`src/rtl/ipsmacge_mapautmr.sv`:
```
// Transmit pause timer: turns received pause quanta into a maclk-cycle hold
// interval, deferring its start until any in-progress frame completes.
module ipsmacge_mapautmr #(
    parameter int QCLK = 64,
    parameter int QW   = 6
) (
    input  logic        marst_,
    input  logic        maclk,
    input  logic        ipauvld,
    input  logic [15:0] ipauqua,
    input  logic        pauen,
    input  logic        txbusy,
    input  logic        cntclr,
    output logic        txhold,
    output logic        pauact,
    output logic [15:0] pauremain,
    output logic [15:0] paucnt
);

    typedef enum logic [1:0] {IDLE, WAIT, PAUSE} state_t;

    state_t          state_q, state_d;
    logic [QW-1:0]   subcnt_q, subcnt_d;
    logic [15:0]     rem_q, rem_d;
    logic [15:0]     cnt_q, cnt_d;
    logic            vld_q;
    logic [15:0]     qua_q;
    logic            txhold_q, pauact_q;

    logic            ld;
    logic            qua_zero;
    logic            qtick;

    // A held valid only reloads when back-to-back frames change the quanta.
    assign ld       = pauen & ipauvld & (~vld_q | (ipauqua != qua_q));
    assign qua_zero = (ipauqua == 16'd0);
    assign qtick    = (state_q == PAUSE) && (subcnt_q == QW'(QCLK - 1));

    always_comb begin
        state_d  = state_q;
        subcnt_d = subcnt_q;
        rem_d    = rem_q;
        if (!pauen) begin
            state_d  = IDLE;
            subcnt_d = '0;
            rem_d    = 16'd0;
        end else begin
            case (state_q)
                IDLE: begin
                    if (ld && !qua_zero) begin
                        state_d  = txbusy ? WAIT : PAUSE;
                        rem_d    = ipauqua;
                        subcnt_d = '0;
                    end
                end
                WAIT: begin
                    if (ld) begin
                        if (qua_zero) begin
                            state_d = IDLE;
                            rem_d   = 16'd0;
                        end else begin
                            state_d = txbusy ? WAIT : PAUSE;
                            rem_d   = ipauqua;
                        end
                        subcnt_d = '0;
                    end else if (!txbusy) begin
                        state_d  = PAUSE;
                        subcnt_d = '0;
                    end
                end
                PAUSE: begin
                    // Sub-counter width equals log2(QCLK), so it wraps on its own.
                    subcnt_d = subcnt_q + {{(QW-1){1'b0}}, 1'b1};
                    if (ld) begin
                        subcnt_d = '0;
                        if (qua_zero) begin
                            state_d = IDLE;
                            rem_d   = 16'd0;
                        end else begin
                            rem_d = ipauqua;
                        end
                    end else if (qtick) begin
                        if (rem_q <= 16'd1) begin
                            state_d = IDLE;
                            rem_d   = 16'd0;
                        end else begin
                            rem_d = rem_q - 16'd1;
                        end
                    end
                end
                default: begin
                    state_d  = IDLE;
                    subcnt_d = '0;
                    rem_d    = 16'd0;
                end
            endcase
        end
    end

    always_comb begin
        cnt_d = cnt_q;
        if (cntclr)
            cnt_d = 16'd0;
        else if (ld && (cnt_q != 16'hFFFF))
            cnt_d = cnt_q + 16'd1;
    end

    always_ff @(posedge maclk or negedge marst_) begin
        if (!marst_) begin
            state_q  <= IDLE;
            subcnt_q <= '0;
            rem_q    <= 16'd0;
            cnt_q    <= 16'd0;
            vld_q    <= 1'b0;
            qua_q    <= 16'd0;
            txhold_q <= 1'b0;
            pauact_q <= 1'b0;
        end else begin
            state_q  <= state_d;
            subcnt_q <= subcnt_d;
            rem_q    <= rem_d;
            cnt_q    <= cnt_d;
            vld_q    <= ipauvld;
            qua_q    <= ipauqua;
            txhold_q <= (state_d != IDLE);
            pauact_q <= (state_d == PAUSE);
        end
    end

    assign txhold    = txhold_q;
    assign pauact    = pauact_q;
    assign pauremain = rem_q;
    assign paucnt    = cnt_q;

endmodule

```
`config.mk`:
```
export PLATFORM = ihp-sg13g2
export DESIGN_NAME = ipsmacge_mapautmr
export DESIGN_NICKNAME = d
export VERILOG_FILES = /design/src/rtl/ipsmacge_mapautmr.sv
export SDC_FILE = /design/constraint.sdc
export NUM_CORES = 1
export LEC_CHECK = 0
export ABC_AREA = 0
export ABC_CLOCK_PERIOD_IN_PS = 2670
export BUFFER_PORTS_ARGS = -buffer_cell sg13g2_buf_2
export CAP_MARGIN = 20
export CORE_MARGIN = 30
export CORE_UTILIZATION = 55
export DETAILED_ROUTE_END_ITERATION = 12
export GPL_TIMING_DRIVEN = 0
export PLACE_DENSITY = 0.81
export SETUP_SLACK_MARGIN = 0.02
export SYNTH_ARGS = -nofsm -noshare
export SYNTH_HDL_FRONTEND = slang
export SYNTH_SLANG_ARGS = --single-unit
```
`constraint.sdc`:
```
create_clock -name maclk -period 2.67 [get_ports maclk]
set_clock_uncertainty 0.1 [all_clocks]
set_input_delay 0 -clock maclk [delete_from_list [all_inputs] [get_ports maclk]]
set_output_delay 0 -clock maclk [all_outputs]
set_load 0.005 [all_outputs]
```
==> flow_metrics.py <==
metrics = {
    "detailed_routing": {
        "num_vias": 2823,
        "drt-total-wl_mm": 12.4,
        "drt_iter0_markers": 246,
        "drt_first_pass_iters": 4,
        "drc": 0,
        "ant_nets": 0,
        "routed_via_density": 6.57,
        "wire_per_inst_um": 28.9,
    },
    "synth": {
        "synth_compound_area_share_pct": 13.1,
        "synth.cell_area_um2": 5410,
        "synthFlopType": "dfrbpq_1",
        "synthXorXnorAreaFrac_pct": 7.78,
        "syn_avg_cell_area_um2": 17.3,
        "synth.distinct_cells": 30,
        "synth_warnings": 1,
        "synth_comb_area_leader": "simple AND/OR/NAND/NOR gates",
        "synth_cells": 313,
        "synthSimpleGateAreaFrac_pct": 22.8,
        "ys_ff_latch": 58,
        "synth_nets": 335,
        "synth_mux_area_share_pct": 0.671,
        "yosysSeqAreaShare_pct": 52.5,
    },
    "setup_path": {
        "arrival_ps": 1940,
        "required_ps": 2770,
        "critical_path.startpoint": "paucnt[0]$_DFFE_PN0P_",
        "cp-end-kind": "register",
        "crit_type": "reg2reg",
        "path_max_fanout": 8,
        "r2r_start": "paucnt[0]$_DFFE_PN0P_",
        "critPathLaunchType": "register",
    },
    "floorplanning": {
        "rows": 26,
        "die_h_um": 159,
        "taps": 0,
        "initial_core_util_pct": 55.7,
        "core_um2": 9720,
        "die_x_um": 159,
        "dieArea_um2": 25300,
        "num_io_pins": 56,
    },
    "clocking": {
        "path_clk_slew_ps": 30,
        "insertion_delay_ps": 330,
        "tritoncts": "done",
        "cts.htree.levels": 4,
        "cts_resized": 0,
        "cts_made_buffers": 17,
        "clockRootBuffer": "buf_4",
        "clock_sinks": 58,
        "clock_path_buffers": 2,
    },
    "timing": {
        "setup_viol": 0,
        "fin_ws_ps": 829,
        "max_freq_mhz": 543,
        "drv_fanout": 1,
        "finalCritPeriodShare_pct": 68.9,
        "slew_headroom_pct": 85.1,
        "slew_viol_final": 0,
        "tns_ps": 0,
        "worst_pin_slew_ps": 374,
        "rsz0062_at_grt": "no",
        "layout_min_cycle_time_ps": 1840,
        "finalHoldViolations": 0,
    },
    "global_routing": {
        "grt_overflow_total": 0,
        "grt_usage_pct": 6.76,
        "grt_max_degree": 17,
        "grt_pass1_vias": 2857,
        "antenna_found_initial": 0,
        "grt_pass1_wl_mm": 19.4,
    },
    "placement": {
        "dp_slack_ps": 853,
        "port_buffers": 54,
        "place.gp.congestion": 0.527,
        "dp_hpwl_mm": 9.28,
    },
    "power_and_ir_drop": {
        "p_sw_uw": 373,
        "leakage_nw": 227,
        "clkPwrFrac_pct": 33.6,
        "p_sw_share_pct": 17.6,
        "power_density_nw_per_um2": 312,
        "ir_drop_v": 0.00286,
        "p_seq_share_pct": 58.1,
        "internal-power_mw": 1.75,
        "combPwrFrac_pct": 8.4,
    },
    "run_status": {
        "violations": "fanout limit",
        "status": "complete, but fails checks",
    },
    "final_layout": {
        "multi_input_area_um2": 2400,
        "fillers": 461,
        "syn2layout_area_growth_pct": 25.6,
        "seq_area_um2": 2840,
        "antenna_cells": 0,
        "nNetsFinal": 448,
        "layout-drive-gt1-share_pct": 18.8,
    },
    "job": {
        "cap_violations": 0,
    },
    "worst_hold_path": {
        "hold_class": "in2async",
    },
}
worst max-delay path, stage by stage (launching register included):
cell	delay [ps]
dfrbpq_1	220
and4_1	140
and3_2	130
and4_1	130
a221oi_1	320
buf_2	180
buf_1	180
nand3_1	140
xor2_1	120
nor2_1	60
cell families after synthesis:
| logic type | after synthesis |
|---|---|
| AND/OR/NAND/NOR | 131 |
| AO/OA/AOI/OAI | 69 |
| flip-flops | 58 |
| XOR/XNOR | 29 |
| buffers and inverters | 24 |
| multiplexers | 2 |
metrics by stage:
| step | util [%] | cells | total power [mW] | instance area [µm²] | hold WS, ps |
|---|---|---|---|---|---|
| 2_1_floorplan | - | 313 | 1.32 | 5410 | -67.8 |
| 3_3_place_gp | 60.7 | 367 | 1.39 | 5900 | 10.7 |
| 3_5_place_dp | 62.2 | 387 | 1.40 | 6050 | 9.41 |
| 4_1_cts | 69.9 | 430 | 2.13 | 6800 | 33.3 |
| 5_1_grt | 69.9 | 430 | 2.19 | 6800 | 26.7 |
| 6_report | 69.9 | 430 | 2.12 | 6800 | 30.9 |
synth_stat cells (all sizes together), types with 6 or more instances:
cell type | n | area (µm²)
xor2 | 14 | 203
xnor2 | 15 | 218
dfrbpq | 58 | 2840
buf | 11 | 94.3
inv | 13 | 70.8
a22oi | 15 | 163
nor4 | 10 | 131
nor2 | 25 | 181
nand3 | 14 | 127
a21o | 7 | 88.9
and4 | 8 | 116
and2 | 6 | 54.4
nand4 | 11 | 120
nor3 | 20 | 189
a21oi | 7 | 68.9
nand2 | 20 | 145
o21ai | 35 | 318
cells in the final DEF, fill, tap and decap left out, drive strengths merged:
cell type    Yosys  layout
buf             11     102
nor4            10      10
dlygate4sd3      0      20
nand2b           5       5
xnor2           15      15
nor3            20      20
or2              2       2
a22oi           15      15
o21ai           35      35
nand4           11      11
nand3b           1       1
nand2           20      20
and4             8       8
nand3           14      14
dfrbpq          58      58
nor2b            5       5
a21oi            7       7
and2             6       6
a221oi           5       5
xor2            14      14
a21o             7       7
mux2             2       2
and3             4       4
inv             13      19
nor2            25      25
power groups by stage:
stage          combinational [mW]  clock, mW  sequential, mW
3_3_place_gp                0.147          0            1.24
3_5_place_dp                0.157          0            1.24
4_1_cts                     0.177      0.721            1.23
6_report                    0.177      0.711            1.23
5_1_grt                     0.195      0.761            1.23
2_1_floorplan              0.0806          0            1.24
cell type report:
type                            count  share of cell area [%]
Sequential cell                    58                    41.8
Multi-Input combinational cell    231                    35.4
Timing Repair Buffer               94                    14.1
Clock buffer                       17                    5.77
Buffer                             11                    1.39
Inverter                           13                    1.04
Clock inverter                      6                   0.481
metal layers:
layer | part of all wire (%) | global-route usage, % | wire (µm) | vias to the layer above
Metal5 | 0.44 | 0 | 55 | -
Metal1 | - | - | - | 1409
Metal3 | 42 | 10.1 | 5250 | 126
Metal2 | 51 | 17.8 | 6310 | 1281
Metal4 | 6.5 | 0 | 803 | 7
path summary, 6_finish.rpt:
kind	to	slack (ps)	cells past startpoint
min in group maclk	vld_q$_DFF_PN0_	60	2
setup / recovery	paucnt[7]$_DFFE_PN0P_	830	9
hold reg to reg	subcnt_q[5]$_DFFE_PN0P_	210	2
hold / removal	pauremain[9]$_DFFE_PN0P_	30	3
max in group asynchronous	paucnt[15]$_DFFE_PN0P_	1790	5
setup reg to reg	paucnt[7]$_DFFE_PN0P_	830	9
flip-flops by register name (all words and copies together), names as in the netlist:
name,flops
pauact,1
paucnt,16
pauremain,16
qua_q,16
state_q,1
subcnt_q,6
txhold,1
vld_q,1
repair_timing:
| item | in CTS | in global routing |
|---|---|---|
| hold buffers | 20 | 0 |
| setup buffers | 0 | 0 |
| endpoints found under the hold margin | 46 | 0 |
| endpoints found under the setup margin | 0 | 0 |
Power figures use the tool's default switching activity.
